--- src/rtl/div_sequencer.sv ---
// Request sequencer in front of a start/done divider. Requests are buffered in a FIFO,
// issued one at a time, and returned in order. Divide-by-zero is answered locally.
module div_sequencer #(
    parameter int BITS  = 16,
    parameter int DEPTH = 4,
    parameter int TAG_W = 4
) (
    input  logic             clk,
    input  logic             rst_n,

    input  logic             in_valid,
    output logic             in_ready,
    input  logic [BITS-1:0]  in_dividend,
    input  logic [BITS-1:0]  in_divisor,
    input  logic [TAG_W-1:0] in_tag,

    output logic             div_start,
    output logic [BITS-1:0]  div_dividend,
    output logic [BITS-1:0]  div_divisor,
    input  logic             div_done,
    input  logic [BITS-1:0]  div_quotient,
    input  logic [BITS-1:0]  div_remainder,

    output logic             out_valid,
    input  logic             out_ready,
    output logic [BITS-1:0]  out_quotient,
    output logic [BITS-1:0]  out_remainder,
    output logic [TAG_W-1:0] out_tag,
    output logic             out_div0,

    output logic             busy
);

    localparam int PTR_W   = $clog2(DEPTH);
    localparam int ENTRY_W = 2 * BITS + TAG_W;

    typedef enum logic [1:0] {
        S_IDLE,
        S_ISSUE,
        S_WAIT,
        S_HOLD
    } state_t;

    state_t r_state;
    state_t w_state_next;

    logic [ENTRY_W-1:0] r_fifo_mem [DEPTH];
    logic [PTR_W-1:0]   r_wr_ptr;
    logic [PTR_W-1:0]   r_rd_ptr;
    logic [PTR_W:0]     r_count;

    logic               w_full;
    logic               w_empty;
    logic               w_push;
    logic               w_pop;

    logic [ENTRY_W-1:0] w_head;
    logic [BITS-1:0]    w_head_dividend;
    logic [BITS-1:0]    w_head_divisor;
    logic [TAG_W-1:0]   w_head_tag;
    logic               w_head_div0;

    logic [BITS-1:0]    r_op_dividend;
    logic [BITS-1:0]    r_op_divisor;
    logic [TAG_W-1:0]   r_op_tag;

    logic [BITS-1:0]    r_out_quotient;
    logic [BITS-1:0]    r_out_remainder;
    logic [TAG_W-1:0]   r_out_tag;
    logic               r_out_div0;

    // Full/empty come from registered occupancy only, so a pop in the same
    // cycle never lets a push into a full FIFO.
    assign w_full   = (r_count == (PTR_W + 1)'(DEPTH));
    assign w_empty  = (r_count == '0);
    assign in_ready = !w_full;
    assign w_push   = in_valid && !w_full;

    assign w_head          = r_fifo_mem[r_rd_ptr];
    assign w_head_dividend = w_head[ENTRY_W-1 -: BITS];
    assign w_head_divisor  = w_head[TAG_W +: BITS];
    assign w_head_tag      = w_head[TAG_W-1:0];
    assign w_head_div0     = (w_head_divisor == '0);

    always_ff @(posedge clk) begin
        if (w_push) begin
            r_fifo_mem[r_wr_ptr] <= {in_dividend, in_divisor, in_tag};
        end
    end

    always_ff @(posedge clk) begin
        if (!rst_n) begin
            r_wr_ptr <= '0;
            r_rd_ptr <= '0;
            r_count  <= '0;
        end else begin
            if (w_push) begin
                r_wr_ptr <= r_wr_ptr + 1'b1;
            end
            if (w_pop) begin
                r_rd_ptr <= r_rd_ptr + 1'b1;
            end
            case ({w_push, w_pop})
                2'b10:   r_count <= r_count + 1'b1;
                2'b01:   r_count <= r_count - 1'b1;
                default: r_count <= r_count;
            endcase
        end
    end

    always_ff @(posedge clk) begin
        if (!rst_n) begin
            r_state <= S_IDLE;
        end else begin
            r_state <= w_state_next;
        end
    end

    always_comb begin
        w_state_next = r_state;
        case (r_state)
            S_IDLE: begin
                if (!w_empty) begin
                    w_state_next = w_head_div0 ? S_HOLD : S_ISSUE;
                end
            end
            S_ISSUE: w_state_next = S_WAIT;
            S_WAIT: begin
                if (div_done) begin
                    w_state_next = S_HOLD;
                end
            end
            S_HOLD: begin
                if (out_ready) begin
                    w_state_next = S_IDLE;
                end
            end
            default: w_state_next = S_IDLE;
        endcase
    end

    always_comb begin
        w_pop     = 1'b0;
        div_start = 1'b0;
        out_valid = 1'b0;
        case (r_state)
            S_IDLE:  w_pop     = !w_empty;
            S_ISSUE: div_start = 1'b1;
            S_HOLD:  out_valid = 1'b1;
            default: ;
        endcase
    end

    // Zero divisors are resolved at pop time and go straight to the result registers.
    always_ff @(posedge clk) begin
        if (!rst_n) begin
            r_op_dividend   <= '0;
            r_op_divisor    <= '0;
            r_op_tag        <= '0;
            r_out_quotient  <= '0;
            r_out_remainder <= '0;
            r_out_tag       <= '0;
            r_out_div0      <= 1'b0;
        end else begin
            if (w_pop) begin
                r_op_dividend <= w_head_dividend;
                r_op_divisor  <= w_head_divisor;
                r_op_tag      <= w_head_tag;
                if (w_head_div0) begin
                    r_out_quotient  <= '1;
                    r_out_remainder <= w_head_dividend;
                    r_out_tag       <= w_head_tag;
                    r_out_div0      <= 1'b1;
                end
            end
            if ((r_state == S_WAIT) && div_done) begin
                r_out_quotient  <= div_quotient;
                r_out_remainder <= div_remainder;
                r_out_tag       <= r_op_tag;
                r_out_div0      <= 1'b0;
            end
        end
    end

    assign div_dividend  = r_op_dividend;
    assign div_divisor   = r_op_divisor;
    assign out_quotient  = r_out_quotient;
    assign out_remainder = r_out_remainder;
    assign out_tag       = r_out_tag;
    assign out_div0      = r_out_div0;
    assign busy          = !w_empty || (r_state != S_IDLE);

endmodule

--- config.mk ---
export PLATFORM = asap7
export DESIGN_NAME = div_sequencer
export DESIGN_NICKNAME = d
export VERILOG_FILES = /design/src/rtl/div_sequencer.sv
export SDC_FILE = /design/constraint.sdc
export NUM_CORES = 1
export LEC_CHECK = 0
export BUFFER_PORTS_ARGS = -buffer_cell BUFx2_ASAP7_75t_R
export CAP_MARGIN = 20
export CORE_UTILIZATION = 55
export CORNER = BC
export CTS_CLUSTER_DIAMETER = 30
export DETAILED_ROUTE_END_ITERATION = 8
export HOLD_SLACK_MARGIN = 12.0
export PLACE_DENSITY = 0.78
export SETUP_SLACK_MARGIN = 10.0
export SYNTH_ARGS = -nofsm -noshare
export SYNTH_HDL_FRONTEND = slang
export SYNTH_SLANG_ARGS = --single-unit
--- constraint.sdc ---
# times in ps, capacitances in fF
create_clock -name clk -period 375 [get_ports clk]
set_input_delay 75 -clock clk [delete_from_list [all_inputs] [get_ports clk]]
set_output_delay 75 -clock clk [all_outputs]
set_load 3 [all_outputs]
==> results of run 1 <==
## layer usage
| layer | routed length, um | up-vias | track usage, % |
|---|---|---|---|
| M2 | 1230 | 5400 | 24.7 |
| M5 | 87 | 0 | 2.27 |
| M1 | - | 4205 | - |
| M4 | 292 | 87 | 2.49 |
| M6 | 0 | 0 | 0 |
| M3 | 1240 | 528 | 17.5 |
| M7 | 0 | - | 0 |
## how the worst max path moves through the flow
| stage | startpoint | to | slack [ps] | depth (start not counted) |
|---|---|---|---|---|
| detailed placement | register | out_remainder[11] | 50 | 7 |
| floorplan | register | out_tag[0] | 110 | 8 |
| CTS | register | out_remainder[15] | 53 | 7 |
| global route | register | out_remainder[15] | 41 | 7 |
| finish | register | out_remainder[15] | 51 | 7 |
| global placement | register | out_remainder[10] | 52 | 7 |
## power by group through the flow
stage / clock network [mW] / registers, mW / logic (mW)
after floorplan: 0 / 1.65 / 1.23
after global placement: 0 / 1.67 / 1.36
after detailed placement: 0 / 1.68 / 1.37
after CTS: 0.718 / 1.65 / 1.38
after global routing: 0.747 / 1.66 / 1.44
final: 0.712 / 1.65 / 1.38
## stage by stage
stage | power, mW | cells | hold WS (ps)
after detailed placement | 3.04 | 1414 | 44.9
after floorplan | 2.88 | 1224 | 43.7
after global routing | 3.85 | 1457 | 14.6
final | 3.73 | 1457 | 18.8
after global placement | 3.03 | 1414 | 44.8
after CTS | 3.74 | 1457 | 17.4
## synthesized netlist by cell type (all sizes together) (3+ instances only)
master	n
AND2	27
AND3	59
AO21	194
AO221	20
BUF	98
DFFHQN	228
INV	155
NAND2	105
NOR2	170
OA21	35
OA211	74
OA31	20
OR3	17
OR4	6
OR5	3
XNOR2	3
## logic make-up after synthesis
group	Yosys count	synth area share, %
xor gates and xnor gates	5	0.520
buffers and inverters	253	9.94
AOI/OAI and AO/OA	346	24.0
and+or+nand+nor	392	22.5
DFF	228	43.1
## final cells by class
class,instances,area share [%]
Inverter,155,4.03
Clock buffer,43,3.64
Tap cell,122,2.11
Multi-Input combinational cell,743,43.1
Timing Repair Buffer,166,7.67
Sequential cell,228,39.5
## flip-flops by register name, indices dropped and copies added, names as in the netlist, named ones only
signal	cells
div_dividend	16
div_divisor	16
out_div0	1
out_quotient	16
out_remainder	16
out_tag	4
r_count	3
r_fifo_mem	144
r_op_tag	4
r_rd_ptr	2
r_state	2
r_wr_ptr	2
## worst max-delay path, delay by kind of cell, from the launching register on
family,cells,cell delay [ps]
AO/OA/AOI/OAI,2,73
AND/OR/NAND/NOR,4,120
flip-flops,1,78
buffers and inverters,1,32
==> results.cfg, run 1 <==
[finish]
final_common_cell = DFFHQNx1
seq_area_um2 = 66.5
fin_area_um2 = 169
multi_input_area_um2 = 72.6
final_cell_mix = DFFHQNx1, AO21x1, NOR2x1
fin_nets = 1393
fill_cells = 1450
synthToLayoutAreaGrowth_pct = 9.19
final_util_pct = 61.3
drive_above_1_share_pct = 29.5
num_antenna_cells = 0

[critical_path]
rrSetupSlack_ps = 51
path_cells = BUFx6f > NAND2x1 > OA211x2 > OR4x1 > OR5x2 > NOR3x2 > AO221x2
rr_worst_depth = 7
slowest_delay_ps = 78
cp_slowest_cell = DFFHQNx3
required_ps = 436
crit_path_start_kind = register
r2r_end = out_remainder[15]
crit_path_max_fanout = 37
path_class = reg -> reg
arrival_ps = 385
endpoint_kind = register

[place]
dp_hpwl_um = 1940
place_congestion = 0.531
dp_slack_ps = 50.4
placed_area_um2 = 162
port_buffers = 145

[job]
maxCapViolations = 0

[sta]
tightest_slew_ps = 127
worst_slack_ps = 50.9
fmax_ghz = 3.09
layout_min_cycle_time_ps = 324
tns_ps = 0
period_share_pct = 86.4
hold_viol_final = 0
fin_worst_skew_ps = 5.44
grt_setup_unrepaired = false
slew_violations = 0
max-slew-margin-rel_pct = 60.3
finalSetupViolCount = 0

[power_and_ir_drop]
internal_power_mw = 2.52
p_switching_mw = 1.22
comb_power_share_pct = 36.8
p_clk_share_pct = 19.1
ir_drop_mv = 9.72
seqPwrFrac_pct = 44.1
swShare_pct = 32.6
cellPowerDensity_nw_per_um2 = 22200
p_leak_nw = 102

[grt]
grt_util_all_layers_pct = 9.55
grt_max_degree = 65
grt_pass1_wl_um = 4470
grt_pass1_vias = 9181
grt_overflow_total = 0

[clocking]
clkSinkCount = 228
clk-insertion-delay-late_ps = 73
numCtsBuffers = 26
path_clk_slew_ps = 12
cts_setup_buffers = 0
cts-root-buf = BUFx4
ctsHoldBuffers = 0
htree_levels = 1
cts_max_path_buffers = 3
post_cts_resize_count = 0
cts_tree = done

[floorplan]
ios = 146
coreArea_um2 = 275
fp.dieArea_um2 = 352
rows = 61
die_h_um = 18.8
start_util_pct = 56.2
die_w_um = 18.8

[yosys]
synth_area_leaders = DFFHQNx1, AO21x1, NOR2x1, NAND2x1, OA211x2
yosysTopAreaCell = DFFHQNx1
synth_ff_type = DFFHQNx1
ys_ff_latch = 228
syn_area_um2 = 154
yosys_warnings = 1
synthCells = 1224
yosysSeqAreaShare_pct = 43.1
synth_fp_nets = 1297
synthDistinctLibCells = 28
synth_async_sr_flop_share_pct = 0
syn_area_per_cell_um2 = 0.126
synth_top_area_share_pct = 43.1

[drt]
viasPerCell = 7.01
num_vias = 10200
drtPass1Iterations = 6
post-route-drc-count = 0
drtIter0Drc = 365
detail-route-antenna-nets = 0
wl_um = 2850
wire_per_inst_um = 1.95

[min_path]
min_path_type = in -> reg
min_to = r_fifo_mem[0][16]
hold_depth = 2
min_from = in_divisor[12]

[run_status]
status = completed
(Power assumes the default switching activity.)
==> run 2: changes to the inputs <==
- CORE_UTILIZATION: 55 -> 53
- clock period: 375 -> 280 ps (I/O delays scaled with it)
==> run 2 against run 1 <==
Compared with the run above: die area rose by 3.4%; maximum frequency rose by 20%; combinational power rose by 38%; non-clock buffer count rose by 122; final area rose by 6.2%; setup slack got worse by 40 ps; largest power group unchanged; sequential power rose by 33%; register-to-register slack got worse by 40 ps; via count rose by 6.1%; utilization rose by 1.6 points; clock power rose by 38%; global-route usage fell by 0.053 points.
==> results.cfg, run 2 (same netlist as run 1, synthesis figures left out) <==
[clocking]
path_clk_slew_ps = 12
htree_levels = 1
cts-root-buf = BUFx4
cts_max_path_buffers = 3
cts_tree = done
clk-insertion-delay-late_ps = 74
numCtsBuffers = 27
clkSinkCount = 228

[drt]
post-route-drc-count = 0
viasPerCell = 6.86
m4WireLength_um = 314
drtIter0Drc = 281
wl_um = 2910
num_vias = 10800
drtPass1Iterations = 6
wire_per_inst_um = 1.84
wl_m2_um = 1220
route.m3.wl_um = 1290
detail-route-antenna-nets = 0

[finish]
regMostFlops = r_fifo_mem
synthToLayoutAreaGrowth_pct = 16.0
fin_nets = 1516
fin_cells = 1582
final_common_cell = BUFx2
fill_cells = 1445
final_cell_mix = BUFx2, DFFHQNx1, AO21x1
num_antenna_cells = 0
final_util_pct = 62.9
fin_area_um2 = 179
drive_above_1_share_pct = 35.5
largest_register_ffs = 144

[critical_path]
rr_worst_depth = 8
path_class = reg -> reg
path_cells = BUFx12f > NAND2x1 > OA211x2 > OR4x1 > OR5x2 > BUFx6f > OA31x2 > AO221x2
rrSetupSlack_ps = 10
r2r_end = out_remainder[12]
required_ps = 349
slowest_delay_ps = 57
endpoint_kind = register
cp_slowest_cell = DFFHQNx3
arrival_ps = 339
crit_path_max_fanout = 25
crit_path_start_kind = register

[sta]
tns_ps = 0
tightest_slew_ps = 123
period_share_pct = 96.3
fin_worst_skew_ps = 5.62
hold_viol_final = 0
max-slew-margin-rel_pct = 61.5
fmax_ghz = 3.71
finalSetupViolCount = 0
grt_setup_unrepaired = true
slew_violations = 0
layout_min_cycle_time_ps = 270

[floorplan]
die_h_um = 19.1
ios = 146
coreArea_um2 = 285
rows = 62
start_util_pct = 54.2
fp.dieArea_um2 = 363
die_w_um = 19.1

[grt]
grt_max_degree = 58
grt_overflow_total = 0
grt_pass1_wl_um = 4650
grt_util_all_layers_pct = 9.50
grt_pass1_vias = 9748

[power_and_ir_drop]
ir_drop_mv = 8.48
p_leak_nw = 110
cellPowerDensity_nw_per_um2 = 28400

[min_path]
min_to = r_fifo_mem[3][14]
hold_depth = 3
min_path_type = in -> reg
min_from = in_divisor[10]

[place]
placed_area_um2 = 164
dp.cells = 1427
dp_hpwl_um = 1980
port_buffers = 145
place_congestion = 0.549

[job]
maxCapViolations = 0

[run_status]
status = completed
==> run 2: worst max path at each step <==
stage	cells after the start	end	start	slack [ps]
after floorplan	8	out_tag[0]	register	15
after global placement	7	out_remainder[10]	register	11
after detailed placement	7	out_remainder[12]	register	8
after CTS	7	out_tag[2]	register	14
after global routing	8	out_remainder[14]	register	8
final	8	out_remainder[12]	register	10
==> run 2: worst max-delay path, delay by kind of cell (launching register included) <==
kind                   cells  cell delay [ps]
AO/OA/AOI/OAI              3               73
buffers and inverters      2               44
flip-flops                 1               57
AND/OR/NAND/NOR            3               79
==> run 2: final cells by class <==
type	instances	area, um2	share of cell area, %
well taps	124	3.62	2.02
clock buffers	41	6.11	3.41
repair buffers	288	22.9	12.8
flip-flops and latches	228	66.5	37.1
multi-input cells	743	72.6	40.6
clock inverters	3	0.467	0.261
inverters	155	6.79	3.79
==> run 2: report_power, final <==
| group | switching [mW] | internal, mW |
|---|---|---|
| combinational | 0.930 | 0.982 |
| clock | 0.434 | 0.546 |
| sequential | 0.296 | 1.90 |
| total | 1.66 | 3.43 |
==> run 2: per-layer routing <==
layer | share of wire (%) | up-vias | global-route usage [%]
M2 | 42 | 5706 | 24.1
M3 | 44 | 604 | 17.7
M6 | 0 | 0 | 0
M1 | - | 4451 | -
M7 | 0 | - | 0
M4 | 11 | 85 | 2.38
M5 | 3.0 | 0 | 2.33
==> run 2: what timing repair did <==
item	CTS	global route
gates resized for setup	0	8
hold buffers	103	5
setup endpoints to repair	0	13
setup buffers	0	1
endpoints found under the hold margin	178	14
==> run 2: stage by stage <==
stage	power, mW	hold WS (ps)	setup WS [ps]
global placement	4.07	44.9	11.1
floorplan	3.86	43.7	15.5
finish	5.09	15.5	10.5
global route	5.25	12.2	8.24
detailed placement	4.09	44.7	8.09
CTS	5.08	12.1	13.8
==> run 3: changes to the inputs <==
--- a/config.mk
+++ b/config.mk
@@ -8,10 +8,12 @@
 export BUFFER_PORTS_ARGS = -buffer_cell BUFx2_ASAP7_75t_R
 export CAP_MARGIN = 20
-export CORE_UTILIZATION = 53
+export CELL_PAD_IN_SITES_DETAIL_PLACEMENT = 0
+export CELL_PAD_IN_SITES_GLOBAL_PLACEMENT = 1
+export CORE_UTILIZATION = 42
 export CORNER = BC
 export CTS_CLUSTER_DIAMETER = 30
 export DETAILED_ROUTE_END_ITERATION = 8
 export HOLD_SLACK_MARGIN = 12.0
-export PLACE_DENSITY = 0.78
+export PLACE_DENSITY_LB_ADDON = 0.1
 export SETUP_SLACK_MARGIN = 10.0
 export SYNTH_ARGS = -nofsm -noshare
==> constraint.sdc (replaced) <==
# times in ps, capacitances in fF
create_clock -name clk -period 280 [get_ports clk]
set_input_delay 70 -clock clk [delete_from_list [all_inputs] [get_ports clk]]
set_output_delay 70 -clock clk [all_outputs]
set_load 3 [all_outputs]
==> run 3 against run 2 <==
Compared with the run above: the flow now finishes with violations (negative setup slack); final cell count down 3.5%; count of clock-buffer cells in the layout rose by 5; flip-flop and latch count did not move; via count down 5.4%; wire length grew 7.1%; largest cell class unchanged; largest power group unchanged.
==> results.cfg, run 3 (same netlist as run 1, synthesis figures left out) <==
[run_status]
status = complete, but fails checks
violations = negative setup slack

[critical_path]
worst-path-stages = 6
path_class = reg -> reg
rr_worst_depth = 6
r2r_end = out_tag[3]
critical_path.top_delay_family = compound AO/OA/AOI/OAI gates
cp_slowest_cell = DFFHQNx3
crit_end = out_tag[3]
crit_path_start_kind = register
path_cells = BUFx6f > BUFx6f > OA211x2 > AO21x1 > AND3x1 > AO221x2
rrSetupSlack_ps = -27
path_common_cell = BUFx6f
crit_path_max_fanout = 80
endpoint_kind = register
slowest_delay_ps = 59
critPathBufInv = 2
required_ps = 349
arrival_ps = 376

[finish]
final_common_cell = DFFHQNx1
num_antenna_cells = 0
final_cell_mix = DFFHQNx1, BUFx2, AO21x1
synthToLayoutAreaGrowth_pct = 12.8
fin_cells = 1527
regMostFlops = r_fifo_mem
largest_register_ffs = 144
drive_above_1_share_pct = 32.3
fin_area_um2 = 174
fin_nets = 1443

[power_and_ir_drop]
finalPower_mw = 5.08
ir_drop_mv = 6.37
cellPowerDensity_nw_per_um2 = 29200
p_leak_nw = 107

[sta]
tightest_slew_ps = 218
fin_worst_skew_ps = 6.25
grt_setup_unrepaired = true
max-slew-margin-rel_pct = 32.0
slew_violations = 0
worst_slack_ps = -27.4
period_share_pct = 110
layout_min_cycle_time_ps = 307
finalSetupViolCount = 21
fmax_ghz = 3.25
holdWs_ps = 18.7
hold_viol_final = 0

[drt]
route.m3.wl_um = 1250
num_vias = 10300
drtIter0Drc = 214
detail-route-antenna-nets = 0
post-route-drc-count = 0
m4WireLength_um = 205
viasPerCell = 6.72
wire_per_inst_um = 2.04
wl_um = 3120
drtPass1Iterations = 4
wl_m2_um = 1580

[place]
placed_area_um2 = 164
dp_hpwl_um = 2100
port_buffers = 145
place_congestion = 0.551
dp.cells = 1443

[floorplan]
fp.dieArea_um2 = 448
rows = 70
die_h_um = 21.2
coreArea_um2 = 361
die_w_um = 21.2
ios = 146
start_util_pct = 42.7

[grt]
grt_pass1_wl_um = 4860
grt_overflow_total = 0
grt_util_all_layers_pct = 8.20
grt_pass1_vias = 9295
grt_max_degree = 81

[job]
maxCapViolations = 0

[clocking]
cts_max_path_buffers = 3
clkSinkCount = 228
path_clk_slew_ps = 12
numCtsBuffers = 28
cts_setup_buffers = 0
cts-root-buf = BUFx4
htree_levels = 1
cts_tree = done
clk-insertion-delay-late_ps = 75

[min_path]
min_path_type = in -> reg
==> run 3: cell types whose count changed in the layout (fill, tap and decap cells not counted), sizes merged <==
| cell | before | now |
|---|---|---|
| INV | 157 | 155 |
| BUF | 329 | 260 |
==> run 3: per-stage QoR <==
stage	setup TNS, ps	setup WS (ps)	util (%)
final	-283	-27.4	48.2
after global routing	0	0.290	48.2
after CTS	0	9.88	48.0
after detailed placement	-2.71	-0.970	45.5
after global placement	0	1.18	45.5
after floorplan	0	15.5	-
==> run 3: repair_timing <==
item	in CTS	in global routing
resized for setup	6	2
hold buffers	30	6
hold endpoints to repair	109	22
pin swaps	1	2
cloned	1	0
endpoints found under the setup margin	27	39
==> run 3: cell type report <==
type,instances,area [um2]
fill,2050,187
multi-input combinational,743,72.6
sequential,228,66.5
timing repair buffer,214,17.5
inverter,155,6.79
clock buffer,46,6.23
tap,140,4.08
clock inverter,1,0.321
==> run 3: power breakdown <==
part	total (mW)	switching [mW]	internal, mW
sequential	2.20	0.298	1.90
clock	0.976	0.438	0.538
combinational	1.90	0.928	0.973
==> run 3: layer usage <==
layer | GRT usage, % | share of wire, % | vias to the layer above
M5 | 1.76 | 2.6 | 0
M6 | 0 | 0 | 0
M2 | 23.0 | 51 | 5443
M3 | 13.8 | 40 | 416
M1 | - | - | 4307
M7 | 0 | 0 | -
M4 | 1.93 | 6.6 | 98
==> run 3: worst reg2reg max path, delay by kind of cell, from the launching register on <==
family	cells	stage delay, ps
simple gates	1	17
buf+inv	2	56
flops	1	59
compound gates	3	170
==> run 3: how the worst min path moves through the flow <==
stage,end,depth (start not counted),startpoint
after floorplan,div_divisor[10],2,div_divisor[10]
after global placement,div_divisor[1],2,div_divisor[1]
after detailed placement,div_divisor[14],2,div_divisor[14]
after CTS,r_fifo_mem[2][5],2,in_divisor[1]
after global routing,r_state[1],3,out_ready
final,r_state[1],3,out_ready
